===== src/rtl/timer_bank_pkg.sv =====
// Shared definitions for the timer bank: register offsets inside a channel window,
// CTRL bit positions and the bus address width helper.
// Optional feature macro: TIMER_BANK_CASCADE_EN (enables CTRL[3] CASCADE on channels > 0).
package timer_bank_pkg;

  // Register offsets (low two address bits)
  localparam logic [1:0] REG_VAL    = 2'd0;
  localparam logic [1:0] REG_CTRL   = 2'd1;
  localparam logic [1:0] REG_MAX    = 2'd2;
  localparam logic [1:0] REG_STATUS = 2'd3;

  // CTRL bit positions
  localparam int unsigned CTRL_EN      = 0;
  localparam int unsigned CTRL_ONESHOT = 1;
  localparam int unsigned CTRL_IE      = 2;
  localparam int unsigned CTRL_CASCADE = 3;
  localparam int unsigned CTRL_PRE_LSB = 8;

  // Address = {channel, reg[1:0]}; channel field is at least one bit wide.
  function automatic int unsigned addr_width(input int unsigned channels);
    int unsigned w;
    w = $clog2(channels) + 2;
    return (w < 3) ? 3 : w;
  endfunction

endpackage


===== src/rtl/timer_channel.sv =====
// One timer channel: prescaler, VAL up-counter, CTRL and MAX registers.
// Optional feature macro: TIMER_BANK_CASCADE_EN (tick from previous channel's overflow).
// Ports:
//   clk_i, rst_i       clock, asynchronous active-high reset
//   wr_val_i/ctrl/max  single-cycle write strobes, data on wdata_i
//   casc_tick_i        overflow pulse of the previous channel
//   casc_allow_i       0 forces the CASCADE bit to read-only 0 (channel 0)
//   val_o/ctrl_o/max_o register read values
//   ie_o               interrupt enable
//   ovf_o, flag_set_o  one-cycle overflow pulse (same cycle VAL reloads to 0)
module timer_channel
  import timer_bank_pkg::*;
#(
  parameter int unsigned WIDTH      = 16,
  parameter int unsigned PRESCALE_W = 8
) (
  input  logic             clk_i,
  input  logic             rst_i,
  input  logic             wr_val_i,
  input  logic             wr_ctrl_i,
  input  logic             wr_max_i,
  input  logic [WIDTH-1:0] wdata_i,
  input  logic             casc_tick_i,
  input  logic             casc_allow_i,
  output logic [WIDTH-1:0] val_o,
  output logic [WIDTH-1:0] ctrl_o,
  output logic [WIDTH-1:0] max_o,
  output logic             ie_o,
  output logic             ovf_o,
  output logic             flag_set_o
);

  logic [WIDTH-1:0]      val_q, val_d;
  logic [WIDTH-1:0]      max_q, max_d;
  logic [PRESCALE_W-1:0] pre_q, pre_d;
  logic [PRESCALE_W-1:0] pcnt_q, pcnt_d;
  logic                  en_q, en_d;
  logic                  oneshot_q, oneshot_d;
  logic                  ie_q, ie_d;
  logic                  use_casc;
  logic                  pre_hit;
  logic                  tick;
  logic                  match;

`ifdef TIMER_BANK_CASCADE_EN
  logic cascade_q, cascade_d;
  assign use_casc = cascade_q;
`else
  logic unused_casc;
  assign unused_casc = casc_tick_i ^ casc_allow_i;
  assign use_casc    = 1'b0;
`endif

  // Not every CTRL data bit maps to a field.
  logic unused_wdata;
  assign unused_wdata = ^wdata_i;

  assign pre_hit = (pcnt_q == pre_q);
  assign tick    = en_q & (use_casc ? casc_tick_i : pre_hit);
  // >= so a MAX written below the running VAL still reloads on the next tick
  assign match   = (val_q >= max_q);
  // A VAL write in the tick cycle suppresses the overflow entirely.
  assign ovf_o      = tick & match & ~wr_val_i;
  assign flag_set_o = ovf_o;

  always_comb begin
    val_d     = val_q;
    max_d     = max_q;
    pre_d     = pre_q;
    en_d      = en_q;
    oneshot_d = oneshot_q;
    ie_d      = ie_q;
`ifdef TIMER_BANK_CASCADE_EN
    cascade_d = cascade_q;
`endif
    pcnt_d = (en_q && !pre_hit) ? pcnt_q + PRESCALE_W'(1) : '0;

    if (tick) begin
      if (match) begin
        val_d = '0;
        if (oneshot_q) en_d = 1'b0;
      end else begin
        val_d = val_q + WIDTH'(1);
      end
    end

    if (wr_val_i) val_d = wdata_i;
    if (wr_max_i) max_d = wdata_i;
    if (wr_ctrl_i) begin
      en_d      = wdata_i[CTRL_EN];
      oneshot_d = wdata_i[CTRL_ONESHOT];
      ie_d      = wdata_i[CTRL_IE];
      pre_d     = wdata_i[CTRL_PRE_LSB +: PRESCALE_W];
      pcnt_d    = '0;
`ifdef TIMER_BANK_CASCADE_EN
      cascade_d = wdata_i[CTRL_CASCADE] & casc_allow_i;
`endif
    end
  end

  always_ff @(posedge clk_i or posedge rst_i) begin
    if (rst_i) begin
      val_q     <= '0;
      max_q     <= '0;
      pre_q     <= '0;
      pcnt_q    <= '0;
      en_q      <= 1'b0;
      oneshot_q <= 1'b0;
      ie_q      <= 1'b0;
`ifdef TIMER_BANK_CASCADE_EN
      cascade_q <= 1'b0;
`endif
    end else begin
      val_q     <= val_d;
      max_q     <= max_d;
      pre_q     <= pre_d;
      pcnt_q    <= pcnt_d;
      en_q      <= en_d;
      oneshot_q <= oneshot_d;
      ie_q      <= ie_d;
`ifdef TIMER_BANK_CASCADE_EN
      cascade_q <= cascade_d;
`endif
    end
  end

  always_comb begin
    ctrl_o                                 = '0;
    ctrl_o[CTRL_EN]                        = en_q;
    ctrl_o[CTRL_ONESHOT]                   = oneshot_q;
    ctrl_o[CTRL_IE]                        = ie_q;
    ctrl_o[CTRL_PRE_LSB +: PRESCALE_W]     = pre_q;
`ifdef TIMER_BANK_CASCADE_EN
    ctrl_o[CTRL_CASCADE]                   = cascade_q;
`endif
  end

  assign val_o = val_q;
  assign max_o = max_q;
  assign ie_o  = ie_q;

endmodule


===== src/rtl/timer_bank.sv =====
// Multi-channel timer bank on a single-cycle peripheral bus.
// Optional feature macro: TIMER_BANK_CASCADE_EN (channel i>0 may tick on channel i-1 overflow).
// Ports:
//   clk, rst     clock, asynchronous active-high reset
//   busAddr      {channel, reg[1:0]}; reg 3 is the global STATUS (channel field ignored)
//   busEn/busWr  access strobe / write select
//   busWrData    write data
//   busRdData    combinational read data, 0 when not reading
//   sigIntr      OR over channels of (flag & IE)
module timer_bank
  import timer_bank_pkg::*;
#(
  parameter int unsigned WIDTH      = 16,
  parameter int unsigned CHANNELS   = 4,
  parameter int unsigned PRESCALE_W = 8,
  localparam int unsigned ADDR_W    = addr_width(CHANNELS)
) (
  input  logic              clk,
  input  logic              rst,
  input  logic [ADDR_W-1:0] busAddr,
  input  logic              busEn,
  input  logic              busWr,
  input  logic [WIDTH-1:0]  busWrData,
  output logic [WIDTH-1:0]  busRdData,
  output logic              sigIntr
);

  localparam int unsigned CH_W = ADDR_W - 2;

  logic [CH_W-1:0]     ch_sel;
  logic [1:0]          reg_sel;
  logic                wr_en;
  logic                rd_en;
  logic [CHANNELS-1:0] wr_val, wr_ctrl, wr_max;
  logic [CHANNELS-1:0] flag_set;
  logic [CHANNELS-1:0] ie;
  logic [CHANNELS-1:0] flags_q, flags_d;
  logic [WIDTH-1:0]    val_arr  [CHANNELS];
  logic [WIDTH-1:0]    ctrl_arr [CHANNELS];
  logic [WIDTH-1:0]    max_arr  [CHANNELS];

  assign ch_sel  = busAddr[ADDR_W-1:2];
  assign reg_sel = busAddr[1:0];
  assign wr_en   = busEn & busWr;
  assign rd_en   = busEn & ~busWr;

  // Per-channel write strobes; channel indices >= CHANNELS match nothing.
  always_comb begin
    wr_val  = '0;
    wr_ctrl = '0;
    wr_max  = '0;
    for (int unsigned i = 0; i < CHANNELS; i++) begin
      if (wr_en && (32'(ch_sel) == i)) begin
        wr_val[i]  = (reg_sel == REG_VAL);
        wr_ctrl[i] = (reg_sel == REG_CTRL);
        wr_max[i]  = (reg_sel == REG_MAX);
      end
    end
  end

  for (genvar i = 0; i < CHANNELS; i++) begin : g_ch
    logic ovf;
    logic casc_src;

    if (i == 0) begin : g_first
      assign casc_src = 1'b0;
    end else begin : g_next
      assign casc_src = g_ch[i-1].ovf;
    end

    timer_channel #(
      .WIDTH      (WIDTH),
      .PRESCALE_W (PRESCALE_W)
    ) u_chan (
      .clk_i        (clk),
      .rst_i        (rst),
      .wr_val_i     (wr_val[i]),
      .wr_ctrl_i    (wr_ctrl[i]),
      .wr_max_i     (wr_max[i]),
      .wdata_i      (busWrData),
      .casc_tick_i  (casc_src),
      .casc_allow_i ((i != 0)),
      .val_o        (val_arr[i]),
      .ctrl_o       (ctrl_arr[i]),
      .max_o        (max_arr[i]),
      .ie_o         (ie[i]),
      .ovf_o        (ovf),
      .flag_set_o   (flag_set[i])
    );
  end

  // Set has priority over write-1-to-clear so a coincident event is never lost.
  always_comb begin
    flags_d = flags_q;
    if (wr_en && (reg_sel == REG_STATUS)) flags_d = flags_q & ~busWrData[CHANNELS-1:0];
    flags_d = flags_d | flag_set;
  end

  always_ff @(posedge clk or posedge rst) begin
    if (rst) flags_q <= '0;
    else     flags_q <= flags_d;
  end

  always_comb begin
    busRdData = '0;
    if (rd_en) begin
      if (reg_sel == REG_STATUS) begin
        busRdData[CHANNELS-1:0] = flags_q;
      end else begin
        for (int unsigned i = 0; i < CHANNELS; i++) begin
          if (32'(ch_sel) == i) begin
            case (reg_sel)
              REG_VAL:  busRdData = val_arr[i];
              REG_CTRL: busRdData = ctrl_arr[i];
              REG_MAX:  busRdData = max_arr[i];
              default:  busRdData = '0;
            endcase
          end
        end
      end
    end
  end

  assign sigIntr = |(flags_q & ie);

endmodule

===== config.mk =====
export PLATFORM = asap7
export DESIGN_NAME = timer_bank
export DESIGN_NICKNAME = d
export VERILOG_FILES = /design/src/rtl/timer_bank_pkg.sv /design/src/rtl/timer_channel.sv /design/src/rtl/timer_bank.sv
export SDC_FILE = /design/constraint.sdc
export NUM_CORES = 1
export LEC_CHECK = 0
export BUFFER_PORTS_ARGS = -buffer_cell BUFx2_ASAP7_75t_R
export CAP_MARGIN = 20
export CORE_AREA = 0.8 0.8 18.9 19.1
export CORNER = TC
export CTS_CLUSTER_SIZE = 30
export DETAILED_ROUTE_END_ITERATION = 10
export DIE_AREA = 0 0 19.7 19.9
export HOLD_SLACK_MARGIN = 8.0
export PLACE_DENSITY = 0.82
export SETUP_SLACK_MARGIN = 15.0
export SYNTH_ARGS = -nofsm -noshare
export SYNTH_HDL_FRONTEND = slang
export SYNTH_SLANG_ARGS = --single-unit

===== constraint.sdc =====
# times in ps, capacitances in fF
create_clock -name clk -period 760 [get_ports clk]
set_input_delay 38 -clock clk [delete_from_list [all_inputs] [get_ports clk]]
set_output_delay 38 -clock clk [all_outputs]
set_load 1 [all_outputs]

Yosys cells after proc, flatten, opt, wreduce, memory -nomap -nowiden
Index checks and enable logic that the tools add are counted.
Widths: inputs -> output; s select.
{ "word_totals": {"regBits": 208, "inputBits": 24} }
{ "op_classes": {"add_sub_neg": 8, "magnitude_cmp": 4, "n_eq_ne": 10, "muxes": 60, "bitwise": 23, "reduce_logical": 36} }
{ "ops": {"columns": ["cell", "n"], "rows": [
  ["$mux 16", 17],
  ["$pmux 16 s3", 4],
  ["$add 16x1->16 const B", 4],
  ["$ge 16x16->1", 4],
  ["$mux 8", 8],
  ["$add 8x1->8 const B", 4],
  ["$eq 8x8->1", 4],
  ["$reduce_bool 2->1", 16],
  ["$mux 1", 28],
  ["$and 1x1->1", 14],
  ["$mux 12", 1],
  ["$reduce_and 3->1", 4],
  ["$logic_and 1x1->1", 9],
  ["$and 4x4->4", 2],
  ["$eq 2x2->1 const B", 4],
  ["$mux 4", 2],
  ["$not 1->1", 5],
  ["$eq 2x1->1 const B", 2],
  ["$logic_not 1->1", 4],
  ["$logic_not 2->1", 2],
  ["$not 4->4", 1],
  ["$or 4x4->4", 1],
  ["$reduce_or 4->1", 1]
]} }

Depth between registers and ports, before layout
Gate-level depths: netlist (run 1).
{ "logic_depth": {"word_depth": 8, "ltp_mapped": 9, "mapped_depth_nobuf": 7} }

Hierarchy
Synthesis (run 1) repeated with hierarchy kept, for this count alone.
{ "hier_totals": {"hier_cells": 1651, "area_unflattened_um2": 214.005} }
{ "by_module_without_submodules": {"columns": ["mod", "instances", "cells_per_inst", "area_per_inst_um2", "seq_area_each_um2"], "rows": [
  ["timer_channel at g_ch[1].u_chan ...", 3, 334, 45.315, 19.333],
  ["timer_channel at g_ch[0].u_chan", 1, 333, 45.227, 19.333],
  ["timer_bank", 1, 316, 32.834, 1.516]
]} }

Worst setup path after synthesis (run 1)
Ideal clock, no wire load.
{ "synth_timing": {"path_type": "register to register", "from": "reg g_ch[0].u_chan.val_q[1]", "to": "reg g_ch[0].u_chan.val_q[15]", "arrival_time_ps": 365.1, "setup_slack_ps": 376.1, "path_stages_with_launch": 8, "path_cell_list": "DFFASRHQNx1 > OR4x1 > OR4x1 > OR5x1 > OR4x1 > OR3x1 > XOR2x2 > AO22x2"} }
{ "synth_via": {"elab_chain_len": 4, "elab_cells_between_ends": 5, "cone_classes": "add/sub (1); order compare (1); mux (3)"} }
{ "synth_rtl": {"columns": ["item", "line", "rtl"], "rows": [
  ["start: declaration", "timer_channel.sv:33", "logic [WIDTH-1:0] val_q, val_d;"],
  ["start signal: assignment", "timer_channel.sv:114", "val_q <= val_d;"],
  ["$add 16x1->16 or $ge 16x16->1 (tied branches)", "timer_channel.sv:83, timer_channel.sv:61", null],
  ["$mux 16 *", "timer_channel.sv:79", "if (match) begin"],
  ["$mux 16 *", "timer_channel.sv:78", "if (tick) begin"],
  ["$mux 16 *", "timer_channel.sv:87", "if (wr_val_i) val_d = wdata_i;"]
]} }
Every way passes the cells marked *; elsewhere a longest branch is shown, timed or not. The select of a mux whose other input is x is not followed.
A chain may end at the register's enable or synchronous reset.

Worst setup path after layout (run 1)
{ "layout_timing": {"from": "in busAddr[1]", "to": "out busRdData[1]"} }
{ "layout_via": {"elab_chain_len": 8, "elab_cells_between_ends": 14, "cone_classes": "eq/ne (3); mux (10); reduce/logical (1)"} }
{ "layout_rtl": {"columns": ["item", "line", "rtl"], "rows": [
  ["start: declaration", "timer_bank.sv:20", "input logic [ADDR_W-1:0] busAddr,"],
  ["$eq 2x2->1, or another cell as far along", "timer_bank.sv:112", "case (reg_sel)"],
  ["$pmux 16 s3", "timer_bank.sv:112", null],
  ["$mux 16 (4 in a row)", "timer_bank.sv:111", "if (32'(ch_sel) == i) begin"],
  ["$mux 4 *", "timer_bank.sv:107", "if (reg_sel == REG_STATUS) begin"],
  ["$mux 16 *", "timer_bank.sv:106", "if (rd_en) begin"],
  ["end: declaration", "timer_bank.sv:24", "output logic [WIDTH-1:0] busRdData,"]
]} }
Every way passes the cells marked *; elsewhere a longest branch is shown, timed or not.

==> results of run 1 <==
==> layer usage <==
| metal | vias up | track usage, % | part of all wire (%) |
|---|---|---|---|
| M3 | 1381 | 31.73 | 50 |
| M1 | 5441 | - | - |
| M2 | 8682 | 37.51 | 32 |
| M7 | - | 0 | 0 |
| M4 | 133 | 2.874 | 15 |
| M6 | 0 | 0 | 0.060 |
| M5 | 4 | 2.531 | 2.6 |
==> cell families (layout without fill, tap and decap cells) <==
kind of cell,after synthesis,after routing,synth area share [%]
compound gates,505,505,28.98
simple gates,455,455,20.25
flops,208,208,38.74
buf+inv,169,233,4.828
xor+xnor,87,87,6.862
fa+ha+maj,5,5,0.3223
other cells,1,208,0.02149
==> layout by cell type, fill, tap and decap left out, types with 45 or more instances in the layout <==
master / count
DFFASRHQNx1: 208
TIEHIx1: 208
OA21x2: 174
NAND2x1: 148
BUFx2: 94
AND2x2: 91
AO21x1: 88
INVx1: 87
XNOR2x2: 53
OA211x2: 52
AO22x1: 48
OR3x1: 45
==> registers in the layout, summed over array words and instances, names as in the netlist <==
register,cells
g_ch.u_chan.max_o,64
g_ch.u_chan.val_o,64
g_ch.u_chan.pcnt_q,32
g_ch.u_chan.pre_q,32
flags_q,4
g_ch.u_chan.en_q,4
g_ch.u_chan.ie_o,4
g_ch.u_chan.oneshot_q,4
==> power by group through the flow <==
stage | clock (uW) | sequential, uW | combinational [uW]
CTS | 302 | 421 | 308
floorplan | 0 | 411 | 276
detailed placement | 0 | 426 | 303
finish | 303 | 423 | 313
global route | 314 | 426 | 325
global placement | 0 | 426 | 299
==> final cells by class <==
class | count | area [um^2]
inverters | 88 | 3.893
flip-flops and latches | 208 | 78.85
repair buffers | 98 | 7.757
multi-input cells | 1052 | 114.8
tie cells | 208 | 9.098
well taps | 134 | 3.907
clock inverters | 2 | 0.1458
fillers | 1664 | 101.6
clock buffers | 45 | 7.217
==> through the flow <==
stage	cells	setup slack, ps	total power [uW]	utilization [%]
global route	1835	244.8	1065	68.96
detailed placement	1739	234.0	728.7	65.51
floorplan	1637	151.3	687.1	-
global placement	1739	244.9	724.3	65.51
CTS	1831	265.4	1031	68.76
finish	1835	249.2	1038	68.96
==> final timing paths <==
check	end	cells after the start	from	slack, ps
setup / recovery	busRdData[1]	8	busAddr[1]	249
hold / removal	g_ch[1].u_chan.max_o[11]	6	rst	10
setup reg to reg	g_ch[0].u_chan.val_o[15]	7	g_ch[0].u_chan.val_o[0]	344
hold reg to reg	g_ch[1].u_chan.ie_o	2	g_ch[1].u_chan.ie_o	76
max in group asynchronous	g_ch[2].u_chan.pre_q[3]	7	rst	620
min in group clk	g_ch[0].u_chan.pre_q[4]	3	busWrData[12]	11
==> critical path: stages <==
cell     delay, ps
BUFx2           86
NAND2x1        136
OA22x2          57
OA211x2         40
OR4x1           42
OAI21x1          9
AND2x2          26
BUFx2           20
==> run metrics, run 1 <==
status complete, no violations; initial DRC count around 510; ratio of cells with drive above 1 in the final layout 37.04%; Synth area leaders DFFASRHQNx1, OA21x2, NAND2x1; relative slew slack 21.23%; setup repair bufs after CTS 0; register share of total power between 40% and 50%; Post-DP Area approximately 210 um^2; Die W 19.70 um; Finished Cell Area 225.7 um^2; Post-layout nets between 1.5k and 2k; YS warnings 1; switching share of power between 30% and 40%; DR DRC count 0; worst clock skew between 7 and 8 ps; Netlist cell types 39; initial core utilization between 60% and 70%; final WL ~5 mm; DR WL M4 approximately 740 um; Post-Syn Area just over 200 um^2; most frequent cell after synthesis DFFASRHQNx1; n_diodes 0; via count 15.64k; Worst Tran Pin Value approximately 250 ps; Total Routing Usage GR between 15 and 20%; largest net degree at the start of global routing between 150 and 200; Hold Crit Class input pin to asynchronous set/reset pin; CP Capture Type output pin; Seq cells post-synth roughly 210; final setup fails 0; max_cap viols 0; Internal Power approximately 700 uW; Die Height between 15 and 20 um; Clock Tree Buf Depth 3; RePlAce Congestion slightly below 0.6; sequential-to-total area share from yosys stat 38.74%; Clock Power Share ~29%; via-per-instance ratio roughly 8.5; area share of the largest cell type after synthesis 38.74%; Final ANT Viol Nets 0; clock sink count approximately 210; Worst EP arrival around 470 ps; Worst-path clk slew ~17 ps; NetSw between 300 and 400 uW; static leakage roughly 0.17 uW; DP HPWL roughly 3.3 mm; clock latency on the worst-skew pair between 100 and 150 ps; cts bufs inserted 27; num rows 67; DRT Pass-1 Iters 4; Setup CP Type input pin to output pin; Worst VDD drop between 1.5 and 2 mV; remaining global-route overflow 0; combinational power share between 30 and 40%; IO Port Bufs 40; P&R area growth vs syn 10.88%; WL/cell between 2 and 3 um; period utilization 67.21%; Most used DFF post-synth DFFASRHQNx1; CTS tree done; Worst setup SP type input pin; die area around 390 um^2; Yosys top cell by area DFFASRHQNx1; fin crit period 510.8 ps; setup_tns 0 ps; H-tree Lvls 1; RSZ-0062 raised after global routing no; commonest cells in the netlist DFFASRHQNx1, OA21x2, NAND2x1; Root Driver BUFx4; Ports about 40; crit-path max FO 48; asr flop ratio synth between 90% and 100%; M2 Wirelength roughly 1.6 mm; WL M3 approximately 2.5 mm; CTS-repair resized insts 0; first-pass GRT wire length roughly 7.5 mm; Mapped Cells around 1.4k; fmax approximately 2000 MHz; WHS 9.546 ps; syn avg cell area around 0.14 um^2; Post-CTS Hold Fix Bufs 45; core area 327.2 um^2; vias in the first global route between 10k and 15k; Hold Vio Cnt, Final 0; Worst Path Required approximately 720 ps; Slew Limit Fails 0; Power Dens Cells 4602 nW/um^2
Note: power is estimated with default switching activity, not from simulation.
==> inputs of run 2 (changes only) <==
Settings changed: ABC_AREA set to 1, CORE_AREA 0.8 0.8 18.9 19.1 to 0.8 0.8 19.5 19.7, DIE_AREA 0 0 19.7 19.9 to 0 0 20.3 20.5.
Clock period 760 ps to 489 ps, I/O delays scaled along.
==> run 2 against run 1 <==
Worst setup slack got worse by 130 ps. Non-clock buffer count increased by 31. Largest power group is now combinational cells. Clock power increased by 59%. Wire length increased by 0.64%. Synthesized cell count increased by 12%. Sequential share of layout area decreased by 2.3 points. Global-route usage decreased by 0.53 points. First-iteration DRC count decreased by 6.9%. Combinational power increased by 140%. Cell area increased by 7.1%. Critical path depth unchanged.
==> run metrics, run 2 <==
status complete, no violations; setup_tns 0 ps; initial core utilization between 60% and 70%; Worst-path clk slew between 15 and 20 ps; Hold Crit Class input pin to flip-flop; CP Capture Type flip-flop; initial DRC count about 470; Most used DFF post-synth DFFASRHQNx1; Yosys top cell by area DFFASRHQNx1; most frequent cell after synthesis NOR2x1; final setup fails 0; commonest cells in the netlist NOR2x1, DFFASRHQNx1, INVx1; Multi-input gate area 123.0 um^2; RSZ-0062 raised after global routing no; Worst VDD drop 2.536 mV; fin crit period about 370 ps; Worst Slack Setup Final ~120 ps; CTS tree done; H-tree Lvls 1; Place WS 74.66 ps; RePlAce Congestion a little over 0.6; fillers approximately 1.8k; Netlist cell types 42; Storage cell area between 70 and 80 um^2; Synth area leaders DFFASRHQNx1, NOR2x1, XOR2x2; period utilization between 70% and 80%; P&R area growth vs syn 11.24%; WL M3 between 2 and 3 mm; ratio of cells with drive above 1 in the final layout between 10% and 20%; worst clock skew about 8.3 ps; commonest non-fill, non-tap cell in the layout NOR2x1; num rows just under 70; clock latency on the worst-skew pair approximately 100 ps; commonest non-fill, non-tap cells in the layout NOR2x1, DFFASRHQNx1, TIEHIx1; cts bufs inserted 27; relative slew slack ~33%; DP HPWL ~3.6 mm; n_diodes 0; DRT Pass-1 Iters 6; DR DRC count 0; Clock Tree Buf Depth 3; Mapped Cells 1,602; die area approximately 420 um^2; Worst Tran Pin Value approximately 210 ps; via count about 16k; crit-path max FO 8; max_cap viols 0; Setup CP Type flip-flop to flip-flop; clock sink count between 200 and 250; Seq cells post-synth roughly 210; asr flop ratio synth 100.0%; DR WL M4 about 800 um; final WL just over 5 mm; largest net degree at the start of global routing 80; setup repair bufs after CTS 0; remaining global-route overflow 0; Post-Syn Area roughly 220 um^2; IO Port Bufs 40; Slew Limit Fails 0; Worst EP arrival between 400 and 500 ps; YS warnings 1; Power Dens Cells about 8000 nW/um^2; WL/cell approximately 2.5 um; Ports 41; area share of the largest cell type after synthesis between 30% and 40%; Total Routing Usage GR ~15%; fmax between 2000 and 3000 MHz; WHS roughly 11 ps; Post-layout nets between 1.5k and 2k; Final ANT Viol Nets 0; Die W 20.30 um; static leakage around 0.16 uW; Worst setup SP type flip-flop; first-pass GRT wire length 7.720 mm; vias in the first global route about 14k; M2 Wirelength approximately 1.6 mm; via-per-instance ratio 7.824; sequential-to-total area share from yosys stat 36.29%; syn avg cell area between 0.1 and 0.15 um^2; Die Height just over 20 um; Root Driver BUFx4; Hold Vio Cnt, Final 0; Worst Path Required between 500 and 600 ps; core area about 350 um^2
## run 2: timing repair
| action | 4_1_cts | 5_1_grt |
|---|---|---|
| hold endpoints to repair | 272 | 0 |
| endpoints found under the setup margin | 0 | 0 |
| hold buffers | 71 | 0 |
## run 2: logic make-up after synthesis
kind of cell,share of synthesized area (%)
other,0.02013
flip-flops,36.29
AO/OA/AOI/OAI,23.70
buffers and inverters,7.066
adder cells (fa/ha/maj),0.7851
XOR/XNOR,7.851
AND/OR/NAND/NOR,24.29
## run 2: routing by layer
layer  part of all wire (%)  track usage [%]
M2                       31            34.60
M3                       51            31.40
M4                       15            3.508
M5                      2.7            2.404
M6                    0.079                0
M7                        0                0
## run 2: worst max-delay path, stage by stage (launching register included)
cell and delay, ps:
DFFASRHQNx1 86, INVx2 28, NAND2x1 17, AND2x2 24, NAND3x1 17, OAI21x1 17
AOI211x1 77, NOR2x2 55, OAI21x1 23
## run 2: power breakdown
part	total, uW	switching [uW]	internal, uW
Sequential	698	148	549
Clock	483	191	292
Combinational	766	421	345
## run 2: worst paths after layout
kind | from | end | slack [ps] | depth (start not counted)
worst max-delay path | g_ch[0].u_chan.val_o[4] | g_ch[0].u_chan.val_o[14] | 118 | 8
worst min-delay path | busWrData[2] | g_ch[0].u_chan.val_o[2] | 11 | 5
worst max register to register | g_ch[0].u_chan.val_o[4] | g_ch[0].u_chan.val_o[14] | 118 | 8
worst min register to register | g_ch[0].u_chan.pcnt_q[7] | g_ch[0].u_chan.pcnt_q[7] | 67 | 1
max in group asynchronous | rst | g_ch[0].u_chan.pcnt_q[2] | 362 | 8
min in group asynchronous | rst | g_ch[0].u_chan.max_o[1] | 23 | 7
## run 2: through the flow
step	util [%]	cell area, um^2	cells	power, uW
after detailed placement	65.75	228.8	1926	1444
after floorplan	-	226.4	1809	1351
after CTS	69.44	241.7	2044	1937
after global routing	69.44	241.7	2044	2003
after global placement	65.69	228.6	1925	1432
final	69.44	241.7	2044	1947
## run 2: area by class of cell
cell class	instances	share of cell area, %
Inverter	195	3.722
Clock inverter	1	0.03619
Sequential cell	208	32.62
Clock buffer	46	3.100
Tap cell	138	1.665
Multi-Input combinational cell	1119	50.91
Tie cell	208	3.764
Timing Repair Buffer	129	4.186
==> inputs of run 3 (changes only) <==
Settings changed: CORE_AREA 0.8 0.8 19.5 19.7 to 0.8 0.8 20.5 20.7, DIE_AREA 0 0 20.3 20.5 to 0 0 21.3 21.5, PLACE_DENSITY 0.82 to 0.78.
Clock period 489 ps to 330 ps, I/O delays scaled along.
==> run 3 against run 2 <==
Hold slack better by 0.18 ps. Via count is 5.6% higher. Non-clock buffer count up 219. Die area grew 10%. Combinational power up 92%. Critical endpoint is now busRdData[12]. Highest routed layer is now M5.
==> run metrics, run 3 (synthesis gave the netlist of run 2 again) <==
final setup fails 0; initial core utilization 56.09%; RSZ-0062 raised after global routing yes; Root Driver BUFx4; static leakage 0.1929 uW; Power Dens Cells between 10,000 and 15,000 nW/um^2; cts bufs inserted 26; Ports slightly above 40; Setup CP Type flip-flop to output pin; IO Port Bufs 40; Finished Cell Area 263.3 um^2; largest net degree at the start of global routing 55; via count 16.89k; max_cap viols 0; Slew Limit Fails 0; via-per-instance ratio ~7.4; RePlAce Congestion slightly below 0.6; worst clock skew a little over 7 ps; Worst-path clk slew between 15 and 20 ps; Worst setup SP type flip-flop; relative slew slack between 30% and 40%; DR DRC count 0; Worst VDD drop 5.357 mV; Worst Path Required around 310 ps; Post-layout nets 2,130; n_diodes 0; die area around 460 um^2; commonest non-fill, non-tap cells in the layout BUFx3, NOR2x1, DFFASRHQNx1, TIEHIx1; Die W between 20 and 25 um; Die Height about 22 um; clock sink count around 210; DP HPWL 3.702 mm; fmax roughly 3100 MHz; status complete, no violations; Post-DP Area 234.9 um^2; WL/cell around 2.4 um; DRT Pass-1 Iters 4; Clock Tree Buf Depth 3; Pwr Total 3190 uW; ratio of cells with drive above 1 in the final layout 30.34%; WL M3 approximately 2.9 mm; P&R area growth vs syn 21.16%; final WL about 5.4 mm; initial DRC count 349; WHS roughly 11 ps; Worst EP arrival roughly 310 ps; crit-path max FO 3; setup_tns 0 ps; H-tree Lvls 1; commonest non-fill, non-tap cell in the layout BUFx3; Hold Vio Cnt, Final 0; Final ANT Viol Nets 0; Hold Crit Class input pin to flip-flop; fin crit period around 330 ps; Worst Tran Pin Value slightly above 200 ps; CTS tree done; clock latency on the worst-skew pair 103 ps; num rows 73; vias in the first global route 15.24k; remaining global-route overflow 0; core area ~390 um^2; DR WL M4 803 um; period utilization between 90% and 100%; Total Routing Usage GR between 10% and 20%; CP Capture Type output pin; M2 Wirelength around 1.6 mm; first-pass GRT wire length 8.160 mm
[run 3: cell types whose count changed in the layout (fill, tap and decap cells not counted), moves of 2 or more]
cell	before	now
BUFx3	13	232
INVx1	176	143
INVx2	13	41
BUFx2	115	105
BUFx6f	4	13
AO22x1	20	14
AO22x2	0	6
INVx3	1	7
NAND2x1	147	143
NAND2x2	7	11
BUFx10	7	5
INVx4	4	2
NOR2x1	217	215
NOR2x2	6	8
[run 3: worst max-delay path, stage by stage (launching register included)]
cell and delay [ps]:
DFFASRHQNx1 69, INVx1 21, AO22x1 30, OA21x2 27, AOI221x1 15, AOI21x1 21
BUFx2 24
[run 3: final cells by class]
type	count	area [um^2]
clock buffer	47	8.004
clock inverter	1	0.07290
fill	1841	124.1
inverter	195	9.579
multi-input combinational	1119	123.5
sequential	208	78.85
tap	146	4.257
tie	208	9.098
timing repair buffer	348	29.93
[run 3: power by group]
group          switching (uW)  internal (uW)  leakage, uW
Combinational             758            712        0.147
Clock                     284            467       0.0111
Sequential                155            813       0.0349
[run 3: metrics by stage]
| stage | setup WS, ps | instances | utilization, % |
|---|---|---|---|
| 3_3_place_gp | -3.487 | 1996 | 60.62 |
| 4_1_cts | 1.725 | 2214 | 66.45 |
| 6_report | 2.976 | 2272 | 67.96 |
| 2_1_floorplan | 8.463 | 1809 | - |
| 5_1_grt | -10.58 | 2272 | 67.96 |
| 3_5_place_dp | -8.507 | 1996 | 60.62 |
[run 3: worst paths after layout]
path,startpoint,endpoint,slack (ps),cells past startpoint
max in group asynchronous,rst,g_ch[2].u_chan.pre_q[5],206,8
hold reg to reg,g_ch[2].u_chan.pcnt_q[7],g_ch[2].u_chan.pcnt_q[7],68,1
setup / recovery,g_ch[2].u_chan.max_o[12],busRdData[12],3,6
hold / removal,busWrData[1],g_ch[0].u_chan.val_o[1],11,6
min in group asynchronous,rst,g_ch[1].u_chan.max_o[3],29,8
setup reg to reg,g_ch[0].u_chan.pre_q[7],g_ch[0].u_chan.val_o[8],17,11
[run 3: metal layers]
metal  vias to the layer above  track usage [%]  part of all wire, %
M2                        9303            31.33                   30
M1                        6119                -                    -
M7                           -                0                    0
M6                           0                0                    0
M4                         122            3.389                   15
M3                        1349            31.11                   53
M5                           0            2.182                  2.2
[run 3: timing repair]
item                                    4_1_cts  5_1_grt
endpoints found under the hold margin       376        1
hold buffers                                 73        1
resized for setup                            39       31
pin swaps                                    10       21
endpoints found under the setup margin       28       64
setup buffers                                97       57
